--- src/rtl/mem_arbiter_pkg.sv ---
// Shared types and constants for the two-port data-memory arbiter.
package mem_arbiter_pkg;
  typedef enum logic {IDLE, ACCESS} state_t;

  localparam int PRIO_RR    = 0;
  localparam int PRIO_FIXED = 1;
  localparam int NUM_PORTS  = 2;
endpackage

--- src/rtl/mem_arbiter_arb_rr_sel.sv ---
// Two-requester winner selection: round-robin by pointer, or fixed priority to port 0.
module arb_rr_sel (
  input  logic       req0,
  input  logic       req1,
  input  logic       ptr,
  input  logic       mode,
  output logic [1:0] gnt
);
  always_comb begin
    gnt = 2'b00;
    if (req0 && req1) gnt = (mode || !ptr) ? 2'b01 : 2'b10;
    else if (req0)    gnt = 2'b01;
    else if (req1)    gnt = 2'b10;
  end
endmodule

--- src/rtl/mem_arbiter.sv ---
// Two-port arbiter onto a single-cycle data memory; one access per two cycles.
module mem_arbiter
  import mem_arbiter_pkg::*;
#(
  parameter int PRIO_MODE = 0,
  parameter int CNT_W     = 16
) (
  input  logic             clk,
  input  logic             rst,
  input  logic             p0_req,
  input  logic             p0_we,
  input  logic [31:0]      p0_addr,
  input  logic [31:0]      p0_wdata,
  output logic             p0_gnt,
  output logic             p0_rvalid,
  output logic [31:0]      p0_rdata,
  output logic             p0_err,
  output logic [CNT_W-1:0] p0_cnt,
  input  logic             p1_req,
  input  logic             p1_we,
  input  logic [31:0]      p1_addr,
  input  logic [31:0]      p1_wdata,
  output logic             p1_gnt,
  output logic             p1_rvalid,
  output logic [31:0]      p1_rdata,
  output logic             p1_err,
  output logic [CNT_W-1:0] p1_cnt,
  output logic [31:0]      mem_addr,
  output logic [31:0]      mem_wdata,
  output logic             mem_we,
  output logic             mem_rd,
  input  logic [31:0]      mem_rdata
);
  state_t      state, nextState;
  logic        rrPtr;
  logic [1:0]  sel;
  logic [1:0]  gnt;
  logic        cmdWe, cmdPort;
  logic [31:0] cmdAddr, cmdWdata;
  logic [31:0] memAddrQ, memWdataQ;
  logic        winWe;
  logic [31:0] winAddr, winWdata;
  logic        inAccess, aligned;

  logic [NUM_PORTS-1:0]            rvalid, err;
  logic [NUM_PORTS-1:0][31:0]      rdata;
  logic [NUM_PORTS-1:0][CNT_W-1:0] cnt;

  arb_rr_sel uSel (
    .req0 (p0_req),
    .req1 (p1_req),
    .ptr  (rrPtr),
    .mode (PRIO_MODE == PRIO_FIXED),
    .gnt  (sel)
  );

  assign winWe    = sel[1] ? p1_we    : p0_we;
  assign winAddr  = sel[1] ? p1_addr  : p0_addr;
  assign winWdata = sel[1] ? p1_wdata : p0_wdata;

  always_comb begin
    nextState = state;
    gnt       = 2'b00;
    case (state)
      IDLE: if (sel != 2'b00) begin
        gnt       = sel;
        nextState = ACCESS;
      end
      ACCESS: nextState = IDLE;
      default: nextState = IDLE;
    endcase
  end

  always_ff @(posedge clk or posedge rst) begin
    if (rst) begin
      state     <= IDLE;
      rrPtr     <= 1'b0;
      cmdWe     <= 1'b0;
      cmdPort   <= 1'b0;
      cmdAddr   <= '0;
      cmdWdata  <= '0;
      memAddrQ  <= '0;
      memWdataQ <= '0;
    end else begin
      state <= nextState;
      if (gnt != 2'b00) begin
        rrPtr    <= gnt[0];
        cmdWe    <= winWe;
        cmdPort  <= gnt[1];
        cmdAddr  <= winAddr;
        cmdWdata <= winWdata;
        // misaligned commands never reach the memory bus, so its lines keep their old values
        if (winAddr[1:0] == 2'b00) begin
          memAddrQ  <= winAddr;
          memWdataQ <= winWdata;
        end
      end
    end
  end

  assign inAccess  = (state == ACCESS);
  assign aligned   = (cmdAddr[1:0] == 2'b00);
  assign mem_we    = inAccess && aligned && cmdWe;
  assign mem_rd    = inAccess && aligned && !cmdWe;
  assign mem_addr  = memAddrQ;
  assign mem_wdata = memWdataQ;

  for (genvar i = 0; i < NUM_PORTS; i++) begin : gPort
    logic mine;
    assign mine = inAccess && (cmdPort == 1'(i));

    always_ff @(posedge clk or posedge rst) begin
      if (rst) begin
        rvalid[i] <= 1'b0;
        err[i]    <= 1'b0;
        rdata[i]  <= '0;
        cnt[i]    <= '0;
      end else begin
        rvalid[i] <= mine;
        if (mine) begin
          err[i]   <= !aligned;
          rdata[i] <= (aligned && !cmdWe) ? mem_rdata : 32'h0;
        end
        if (gnt[i] && cnt[i] != {CNT_W{1'b1}}) cnt[i] <= cnt[i] + 1'b1;
      end
    end
  end

  assign p0_gnt    = gnt[0];
  assign p1_gnt    = gnt[1];
  assign p0_rvalid = rvalid[0];
  assign p1_rvalid = rvalid[1];
  assign p0_rdata  = rdata[0];
  assign p1_rdata  = rdata[1];
  assign p0_err    = err[0];
  assign p1_err    = err[1];
  assign p0_cnt    = cnt[0];
  assign p1_cnt    = cnt[1];
endmodule

--- config.mk ---
export PLATFORM = ihp-sg13g2
export DESIGN_NAME = mem_arbiter
export DESIGN_NICKNAME = d
export VERILOG_FILES = /design/src/rtl/mem_arbiter_pkg.sv /design/src/rtl/mem_arbiter_arb_rr_sel.sv /design/src/rtl/mem_arbiter.sv
export SDC_FILE = /design/constraint.sdc
export NUM_CORES = 1
export LEC_CHECK = 0
export BUFFER_PORTS_ARGS = -buffer_cell sg13g2_buf_4
export CORE_MARGIN = 25
export CORE_UTILIZATION = 45
export CTS_CLUSTER_DIAMETER = 150
export DETAILED_ROUTE_END_ITERATION = 8
export PLACE_DENSITY_LB_ADDON = 0.12
export SETUP_SLACK_MARGIN = 0.05
export SYNTH_ARGS = -nofsm -noshare
export SYNTH_HDL_FRONTEND = slang
export SYNTH_SLANG_ARGS = --single-unit
export TNS_END_PERCENT = 30
--- constraint.sdc ---
create_clock -name clk -period 3.7 [get_ports clk]
set_input_delay 0.74 -clock clk [delete_from_list [all_inputs] [get_ports clk]]
set_output_delay 0.74 -clock clk [all_outputs]
set_load 0.005 [all_outputs]
==> run metrics, run 1 <==
Detail Route Metal3 WL between 15 and 20 mm; clock period minus final worst setup slack about 2.1 ns; flop and latch count out of synthesis 170; Site Rows 45; core area 29600 sq um; starting density of the core ~46%; violation count after the first detailed-routing iteration about 280; data required time at the worst endpoint between 2 and 3 ns; most instantiated flip-flop cell in the synthesis netlist sg13g2_dfrbpq_1; source-to-sink clock delay at the later pin of the worst-skew pair roughly 0.37 ns; DP HPWL around 32 mm; buffers inserted during post-CTS setup optimization 0; number of nets with antenna violations after routing 0; number of global-route vias before repair 6754; total of max-cap violations 0; die width between 200 and 250 microns; number of primary I/O pins about 330; Metal3 track demand over resource in global routing 15.1%; Final Max Tran Viols 0; setup repair after global routing missed its margin false; Syn Area/Cell between 20 and 25 sq um; number of buffers added by the clock tree synthesis step 49; placer's final routability congestion estimate just over 0.6; critical path fanouts, max 8; HP Class flop to flop; Arr. time, crit path about 1.3 ns; Post-Syn Nets 810; count of mapped cells out of synthesis about 640; slew of the pin with the lowest slew margin ~0.57 ns; Hold-fix buffers, CTS 0; result of the run complete, but fails checks; number of antenna violations at the first check in global routing 0; # port buffers 333; per-cell via count in the routed design 5.86; overall via count from detail_route approximately 6300; clock tree sinks 170; distinct cell type count after synthesis 29; commonest non-fill, non-tap cell in the layout sg13g2_buf_4; number of H-tree branching levels 5; grt ovf 0; full die area 50500 sq um; fraction of final layout cells with drive strength greater than 1 36.7%; clock transition at the registers of the reported paths around 0.03 ns; number of hold violations in the final report 0; ANT cells 0; cells resized by post-CTS repair 0; static power due to leakage approximately 780 nW; die extent in y about 220 microns; clock root buffer sg13g2_buf_8; final critical-path share of the clock period between 50% and 60%; maximum number of pins on one net before global-route repair 17; most frequent cells in the layout 333 x sg13g2_buf_4, 170 x sg13g2_dfrbpq_1, 134 x sg13g2_mux2_1, 120 x sg13g2_nand2_1; violated checks max-fanout violations; Clock Skew a little over 0.008 ns; global routing Metal2 resource utilization around 25%; number of setup violations in the final report 0; maximum ir drop on the vdd rail roughly 3300 uV; number of well taps 0; All-Layer GR Usage under 10%; CTS tree built; Metal4 capacity usage during global routing 0.0942%; crit path capture type output port; wire per inst approximately 36 microns; synthesis-to-layout area growth 47.9%; Most Used Layer, Global Route Metal2; Layout Cell Area excl Fill roughly 20000 sq um; wire length of the first global-routing pass 54.8 mm; Fmax achieved slightly below 500 MHz; startpoint type of the worst setup path flop; number of detailed-routing iterations run before antenna repair 4; Post-Route Setup TNS 0 ns; routed length on Metal2 20.9 mm; Max clock buf depth 3; detailed-routed wire length on Metal4 between 300 and 400 microns; number of remaining DRC errors 0; synthesized area between 10000 and 15000 sq um; cell area after placement approximately 19000 sq um; register area share after synthesis between 60% and 70%; final layout net count around 1200; worst setup path category flop to output port; max-slew headroom at the worst pin approximately 77%; max-fanout violation count 1; Power Dens Cells 323 nW/um^2; aggregate routed wire length around 38 mm; number of warning messages in the yosys log 1
## worst max-delay path: stages, from the launching register on
cell and delay [ns]:
sg13g2_dfrbpq_1 0.18, sg13g2_nor3_1 0.47, sg13g2_and2_1 0.22, sg13g2_buf_4 0.10
## state kept, by name (all words and copies together), names as in the netlist, 2 cells and up
| signal | flops |
|---|---|
| cmdAddr | 2 |
| mem_addr | 32 |
| mem_wdata | 32 |
| p0_cnt | 16 |
| p0_rdata | 32 |
| p1_cnt | 16 |
| p1_rdata | 32 |
## per-stage QoR
step	total power (W)	std cells	worst slack [ns]	hold slack (ns)	util, %
after detailed placement	0.00469	1009	1.29	0.279	63.4
after global placement	0.00465	1009	1.38	0.272	63.4
after CTS	0.00659	1068	1.56	0.287	68.7
after global routing	0.00679	1068	1.51	0.299	68.7
after floorplan	0.00377	644	1.28	0.265	-
final	0.00655	1068	1.62	0.282	68.7
## worst paths after layout
check / from / to / slack [ns] / cells past startpoint
max in group asynchronous: rst / p0_rdata[8] / 2.04 / 6
hold reg to reg: mem_addr[1] / mem_addr[1] / 0.28 / 1
min in group asynchronous: rst / mem_wdata[29] / 0.64 / 2
setup reg to reg: rrPtr / mem_addr[21] / 1.90 / 8
hold / removal: mem_addr[1] / mem_addr[1] / 0.28 / 1
setup / recovery: cmdAddr[0] / mem_rd / 1.62 / 3
## metal layers
metal	share of wire [%]	vias to the layer above
Metal5	0	-
Metal1	-	3196
Metal2	55	3001
Metal4	0.89	0
Metal3	44	62
## cell usage after synthesis, types with 2 or more instances
cell               n  area [sq um]
sg13g2_a21oi_1    16           145
sg13g2_and2_1      8          72.6
sg13g2_and3_1      2          25.4
sg13g2_and4_1      2          29.0
sg13g2_buf_1      26           189
sg13g2_buf_2       9          81.6
sg13g2_buf_4       2          29.0
sg13g2_dfrbpq_1  170          8330
sg13g2_inv_1      12          65.3
sg13g2_mux2_1    134          2430
sg13g2_nand2_1   120           871
sg13g2_nand2b_1    9          81.6
sg13g2_nand3_1    13           118
sg13g2_nand4_1     5          54.4
sg13g2_nor2_1      9          65.3
sg13g2_nor2b_1     3          27.2
sg13g2_nor2b_2     2          25.4
sg13g2_nor3_1      5          45.4
sg13g2_nor3_2      2          32.7
sg13g2_nor4_1      4          43.5
sg13g2_nor4_2      3          65.3
sg13g2_o21ai_1    69           626
sg13g2_xnor2_1     9           131
sg13g2_xor2_1      5          72.6
## power breakdown
part           switching (W)  internal [W]
clock network       0.000603       0.00129
logic               0.000503      0.000793
registers           0.000224       0.00314
## cell type report
cell class | instances | area (sq um)
repair buffers | 403 | 5340
clock inverters | 10 | 54.4
flip-flops and latches | 170 | 8330
inverters | 12 | 67.1
multi-input cells | 424 | 5010
fillers | 1311 | 9250
clock buffers | 49 | 1500
## cell families after synthesis
family | share of synthesized area [%]
xor gates and xnor gates | 1.48
muxes | 17.7
DFF | 60.7
buffers and inverters | 2.83
and+or+nand+nor | 11.6
AOI/OAI and AO/OA | 5.71
No activity file was read; power rests on OpenSTA's default activity.
==> run 2: changes to the inputs <==
--- a/config.mk
+++ b/config.mk
@@ -5,9 +5,10 @@
 export SDC_FILE = /design/constraint.sdc
 export NUM_CORES = 1
 export LEC_CHECK = 0
+export ABC_AREA = 1
 export BUFFER_PORTS_ARGS = -buffer_cell sg13g2_buf_4
 export CORE_MARGIN = 25
-export CORE_UTILIZATION = 45
+export CORE_UTILIZATION = 50
 export CTS_CLUSTER_DIAMETER = 150
 export DETAILED_ROUTE_END_ITERATION = 8
 export PLACE_DENSITY_LB_ADDON = 0.12
==> constraint.sdc (replaced) <==
create_clock -name clk -period 2.1 [get_ports clk]
set_input_delay 0.42 -clock clk [delete_from_list [all_inputs] [get_ports clk]]
set_output_delay 0.42 -clock clk [all_outputs]
set_load 0.005 [all_outputs]
==> run 2 against run 1 <==
Effect of this change: the run still ends with max-fanout violations unresolved; core utilization up 8.6 points; clock power up 76%; design area up 3.3%; critical path depth up 8; via count up 16%; combinational power rose to 2.8 times the previous value; clock-buffer cell count unchanged; die area down 6.1%; register-to-register slack worse by 1.8 ns; critical path type is now flop to flop; largest power group unchanged.
==> run metrics, run 2 <==
count of placed standard cells including taps 1235; die extent in y about 220 microns; commonest non-fill, non-tap cell in the layout sg13g2_buf_4; number of setup violations in the final report 0; critical register-to-register path endpoint p1_cnt[10]; per-cell via count in the routed design between 5 and 6; count of mapped cells out of synthesis between 800 and 900; sequential group share of total power between 40% and 50%; fraction of final layout cells with drive strength greater than 1 between 30% and 40%; max-slew headroom at the worst pin between 80% and 90%; worst setup path category flop to flop; maximum number of pins on one net before global-route repair 17; switching part of the total power 24.0%; highest-delay cell along the critical path sg13g2_nand4_1; clock transition at the registers of the reported paths approximately 0.03 ns; max-fanout violation count 1; grt ovf 0; depth of the most critical reg-to-reg path 11; wire length of the first global-routing pass 57.1 mm; most frequent cells in the layout 333 x sg13g2_buf_4, 170 x sg13g2_dfrbpq_1, 137 x sg13g2_nor2_1, 134 x sg13g2_a21oi_1, 107 x sg13g2_buf_1; number of primary I/O pins around 330; register area share after synthesis roughly 59%; launch point of the worst reg-to-reg path p1_cnt[0]; cell repeated most along the worst path sg13g2_nor3_2; Worst path max stage delay 0.25 ns; number of detailed-routing iterations run before antenna repair 4; relative contribution of combinational cells to total power about 27%; cells taking the most area after synthesis sg13g2_dfrbpq_1 59%, sg13g2_a21oi_1 8.6%, sg13g2_nor2_1 7.1%; library cell with the largest summed area after synthesis sg13g2_dfrbpq_1; Power Dens Cells around 660 nW/um^2; starting density of the core between 50% and 60%; Post-Syn Nets slightly above 1000; number of buffers added by the clock tree synthesis step approximately 50; crit path capture type flop; Critical Path Source p1_cnt[0]; number of H-tree branching levels 5; Fmax achieved about 500 MHz; setup repair after global routing missed its margin true; core area 27200 sq um; Syn Area/Cell around 17 sq um; slew of the pin with the lowest slew margin between 0.3 and 0.4 ns; number of global-route vias before repair ~7600; violation count after the first detailed-routing iteration approximately 330; most instantiated flip-flop cell in the synthesis netlist sg13g2_dfrbpq_1; static power due to leakage ~580 nW; Site Rows 43; number of hold violations in the final report 0; synthesis-to-layout area growth 49.1%; number of remaining DRC errors 0; filler cell count ~1200; list of most frequent post-synthesis cells 170 x sg13g2_dfrbpq_1, 137 x sg13g2_nor2_1, 134 x sg13g2_a21oi_1; Final Max Tran Viols 0; number of nets with antenna violations after routing 0; # port buffers around 330; Switching Power between 0.003 and 0.004 W; R2R Setup Slk roughly 0.091 ns; clock period minus final worst setup slack 2.01 ns; CTS tree built; Arr. time, crit path about 2.3 ns; cell with the most instances after synthesis sg13g2_dfrbpq_1; Non-Filler Instances ~1300; flop and latch count out of synthesis 170; placer's final routability congestion estimate ~0.63; HP Class input pin to flop; number of well taps 0; All-Layer GR Usage 10.7%; aggregate routed wire length a little under 40 mm; PnR worst setup slack between 0.09 and 0.1 ns; source-to-sink clock delay at the later pin of the worst-skew pair ~0.37 ns; DP HPWL 31.7 mm; clock tree sinks between 150 and 200; total of max-cap violations 0; overall via count from detail_route around 7300; final critical-path share of the clock period between 90% and 100%; wire per inst ~30 microns; number of antenna violations at the first check in global routing 0; critical path fanouts, max 8; share of the synthesized area in the top cell type between 50 and 60%; Power Internal ~0.010 W; violated checks max-fanout violations; full die area between 40000 and 50000 sq um; part of the total power dissipated in the clock network between 20% and 30%; Post-Place Setup Slack around 0.10 ns; distinct cell type count after synthesis 23; startpoint type of the worst setup path flop; ANT cells 0; Clock Skew 0.00750 ns; Critical Path Sink p1_cnt[10]; maximum ir drop on the vdd rail 6030 uV; final layout net count approximately 1500; number of warning messages in the yosys log 1; result of the run complete, but fails checks; Hold-fix buffers, CTS 0; die width around 220 microns; Max clock buf depth 3; synthesized area around 14000 sq um; clock root buffer sg13g2_buf_8; sequence of cells on the critical path nand2_2, nor3_2, nand4_1, nor3_2, nand4_1, nor3_2, nand3_1, nand2_2, buf_2, nand2_1, nand2_1; data required time at the worst endpoint roughly 2.4 ns; total power after layout between 0.01 and 0.015 W
## run 2: worst min path at each step
stage	endpoint	slack [ns]	from	cells after the start
after floorplan	mem_addr[0]	0.26	mem_addr[0]	1
after global placement	mem_addr[1]	0.27	mem_addr[1]	1
after detailed placement	mem_addr[0]	0.27	mem_addr[0]	1
after CTS	p0_rdata[10]	0.21	mem_rdata[10]	3
after global routing	p0_rdata[27]	0.21	mem_rdata[27]	3
final	p0_rdata[20]	0.24	mem_rdata[20]	3
## run 2: worst max-delay path, delay by kind of cell (launching register included)
family | cells | cell delay (ns)
flip-flops | 1 | 0.24
buffers and inverters | 1 | 0.17
AND/OR/NAND/NOR | 10 | 1.47
## run 2: cell type report
type | instances | area [sq um] | share of cell area (%)
clock buffers | 49 | 1500 | 7.17
clock inverters | 10 | 54.4 | 0.259
inverters | 25 | 142 | 0.675
multi-input cells | 592 | 5160 | 24.6
flip-flops and latches | 170 | 8330 | 39.7
repair buffers | 455 | 5790 | 27.6
## run 2: what timing repair did
item,in CTS,in global routing
setup buffers,0,7
resized for setup,0,1
setup endpoints to repair,0,17
## run 2: kinds of logic (layout without fill, tap and decap cells)
kind of cell / after synthesis / count (layout) / synth area share, %
buf+inv: 80 / 539 / 4.14
flops: 170 / 170 / 59.2
xor+xnor: 15 / 15 / 1.55
simple gates: 368 / 368 / 21.6
compound gates: 209 / 209 / 13.6
## run 2: metrics by stage
stage	utilization (%)	area [sq um]	hold WS, ns	setup TNS (ns)
2_1_floorplan	-	14100	0.265	0
3_3_place_gp	71.3	19400	0.270	0
3_5_place_dp	71.3	19400	0.274	0
4_1_cts	77.1	20900	0.213	0
5_1_grt	77.3	21000	0.207	-0.00266
6_report	77.3	21000	0.241	0
## run 2: power by group through the flow
stage	clock network, W	registers, W	logic [W]
after floorplan	0	0.00667	0.00130
after global placement	0	0.00673	0.00363
after detailed placement	0	0.00677	0.00371
after CTS	0.00335	0.00675	0.00376
after global routing	0.00350	0.00684	0.00407
final	0.00332	0.00674	0.00370
## run 2: layer usage
| metal | up-vias | track usage [%] | wire length [microns] |
|---|---|---|---|
| Metal5 | - | 0 | 0 |
| Metal4 | 0 | 0.551 | 1160 |
| Metal3 | 112 | 17.0 | 16900 |
| Metal2 | 3316 | 26.3 | 20600 |
| Metal1 | 3833 | - | - |
==> run 3: changes to the inputs <==
==> constraint.sdc (replaced) <==
create_clock -name clk -period 1.9 [get_ports clk]
set_input_delay 0.38 -clock clk [delete_from_list [all_inputs] [get_ports clk]]
set_output_delay 0.38 -clock clk [all_outputs]
set_load 0.005 [all_outputs]
==> run 3 against run 2 <==
Effect of this change: the run still ends with max-fanout violations unresolved; die area unchanged; clock skew about the same; clock-buffer cell count unchanged.
==> run metrics, run 3 (synthesized netlist as in run 2, its figures left out) <==
result of the run complete, but fails checks; violated checks max-fanout violations; maximum number of pins on one net before global-route repair 17; max-fanout violation count 1; number of primary I/O pins 334; slew of the pin with the lowest slew margin just over 0.3 ns; aggregate routed wire length between 30 and 40 mm; capture endpoint of the worst hold path p0_rdata[16]; placer's final routability congestion estimate roughly 0.63; die extent in y around 220 microns; launch point of the worst reg-to-reg path p0_cnt[1]; fraction of final layout cells with drive strength greater than 1 around 33%; Non-Filler Instances ~1300; grt ovf 0; final layout net count between 1000 and 1500; Hold-fix buffers, CTS 0; die width ~220 microns; starting density of the core roughly 52%; # port buffers 333; DP HPWL around 32 mm; Power Dens Cells about 730 nW/um^2; Fmax achieved roughly 580 MHz; Arr. time, crit path about 1.3 ns; worst setup path category flop to output port; most frequent cells in the layout 333 x sg13g2_buf_4, 169 x sg13g2_dfrbpq_1, 137 x sg13g2_nor2_1, 134 x sg13g2_a21oi_1, 108 x sg13g2_buf_1; overall via count from detail_route between 7000 and 8000; clock tree sinks 170; HP Class input pin to flop; total of max-cap violations 0; number of global-route vias before repair about 7500; R2R Setup Slk about 0.22 ns; Post-Place Setup Slack approximately 0.045 ns; clock transition at the registers of the reported paths 0.03 ns; clock root buffer sg13g2_buf_8; critical register-to-register path endpoint p0_cnt[7]; cell area after placement between 15000 and 20000 sq um; Site Rows 43; PnR worst setup slack between 0.15 and 0.2 ns; Layout Cell Area excl Fill roughly 21000 sq um; routed length on Metal2 around 21 mm; depth of the most critical reg-to-reg path 12; number of H-tree branching levels 5; detailed-routed wire length on Metal4 slightly above 1 mm; full die area approximately 47000 sq um; number of setup violations in the final report 0; number of nets with antenna violations after routing 0; commonest non-fill, non-tap cell in the layout sg13g2_buf_4; Critical Path Source rrPtr; Final Max Tran Viols 0; hold path depth 3; source-to-sink clock delay at the later pin of the worst-skew pair 0.37 ns; violation count after the first detailed-routing iteration roughly 380; number of well taps 0; wire per inst 29.6 microns; Max clock buf depth 3; crit path capture type output port; Post-Route Setup TNS 0 ns; Detail Route Metal3 WL about 17 mm; CTS tree built; number of hold violations in the final report 0; core area roughly 27000 sq um; number of remaining DRC errors 0; wire length of the first global-routing pass about 57 mm; data required time at the worst endpoint ~1.5 ns; clock period minus final worst setup slack 1.71 ns; critical path fanouts, max 6; setup repair after global routing missed its margin false; number of detailed-routing iterations run before antenna repair 6; final critical-path share of the clock period between 90% and 100%; ANT cells 0; Worst Hold Launch mem_rdata[16]; number of antenna violations at the first check in global routing 0; per-cell via count in the routed design about 5.5; number of buffers added by the clock tree synthesis step 49; max-slew headroom at the worst pin 87.8%; maximum ir drop on the vdd rail a little over 10000 uV; Clock Skew 0.00737 ns; All-Layer GR Usage a little over a tenth; static power due to leakage 575 nW; startpoint type of the worst setup path flop; synthesis-to-layout area growth 49.0%; count of placed standard cells including taps around 1200
[run 3: changes by cell type in the layout (fill, tap and decap cells not counted)]
| cell | before | now |
|---|---|---|
| sg13g2_buf_2 | 12 | 15 |
| sg13g2_dfrbpq_2 | 0 | 1 |
| sg13g2_dfrbpq_1 | 170 | 169 |
| sg13g2_buf_1 | 107 | 108 |
| sg13g2_buf_8 | 36 | 34 |
[run 3: metrics by stage]
step                total power, W  hold WS, ns  utilization (%)
floorplan                  0.00881        0.265                -
global placement            0.0114        0.270             71.3
detailed placement          0.0116        0.272             71.3
CTS                         0.0153        0.171             77.1
global route                0.0159        0.175             77.2
finish                      0.0152        0.197             77.2
[run 3: metal layers]
layer | up-vias | share of wire (%) | track usage [%]
Metal2 | 3238 | 53 | 26.6
Metal3 | 123 | 44 | 16.9
Metal1 | 3836 | - | -
Metal4 | 4 | 2.7 | 0.340
Metal5 | - | 0.14 | 0
[run 3: final cells by class]
| class | instances | area (sq um) |
|---|---|---|
| flip-flops and latches | 170 | 8330 |
| fillers | 1173 | 6180 |
| repair buffers | 457 | 5780 |
| multi-input cells | 592 | 5160 |
| clock buffers | 49 | 1500 |
| inverters | 25 | 142 |
| clock inverters | 10 | 54.4 |
[run 3: worst max-delay path by stage]
stage               slack, ns           to  depth (start not counted)
CTS                      0.09    p0_cnt[1]                         11
floorplan                0.22    p1_cnt[4]                         12
global route             0.05   p0_cnt[13]                         12
finish                   0.19       p1_gnt                          6
global placement         0.14    p0_cnt[3]                         12
detailed placement       0.05  mem_addr[3]                         11
[run 3: critical path, stage by stage, from the launching register on]
cell,delay (ns)
sg13g2_dfrbpq_1,0.20
sg13g2_o21ai_1,0.09
sg13g2_nor2_1,0.10
sg13g2_buf_1,0.15
sg13g2_buf_1,0.16
sg13g2_buf_1,0.15
sg13g2_buf_4,0.12
[run 3: repair_timing]
item / CTS / global route
resized for setup: 0 / 4
setup buffers: 0 / 5
endpoints found under the setup margin: 0 / 19
[run 3: power by group]
part | internal, W | switching, W | total (W)
Sequential | 0.00687 | 0.000590 | 0.00746
Combinational | 0.00219 | 0.00191 | 0.00410
Clock | 0.00251 | 0.00118 | 0.00369
Total | 0.0116 | 0.00368 | 0.0152
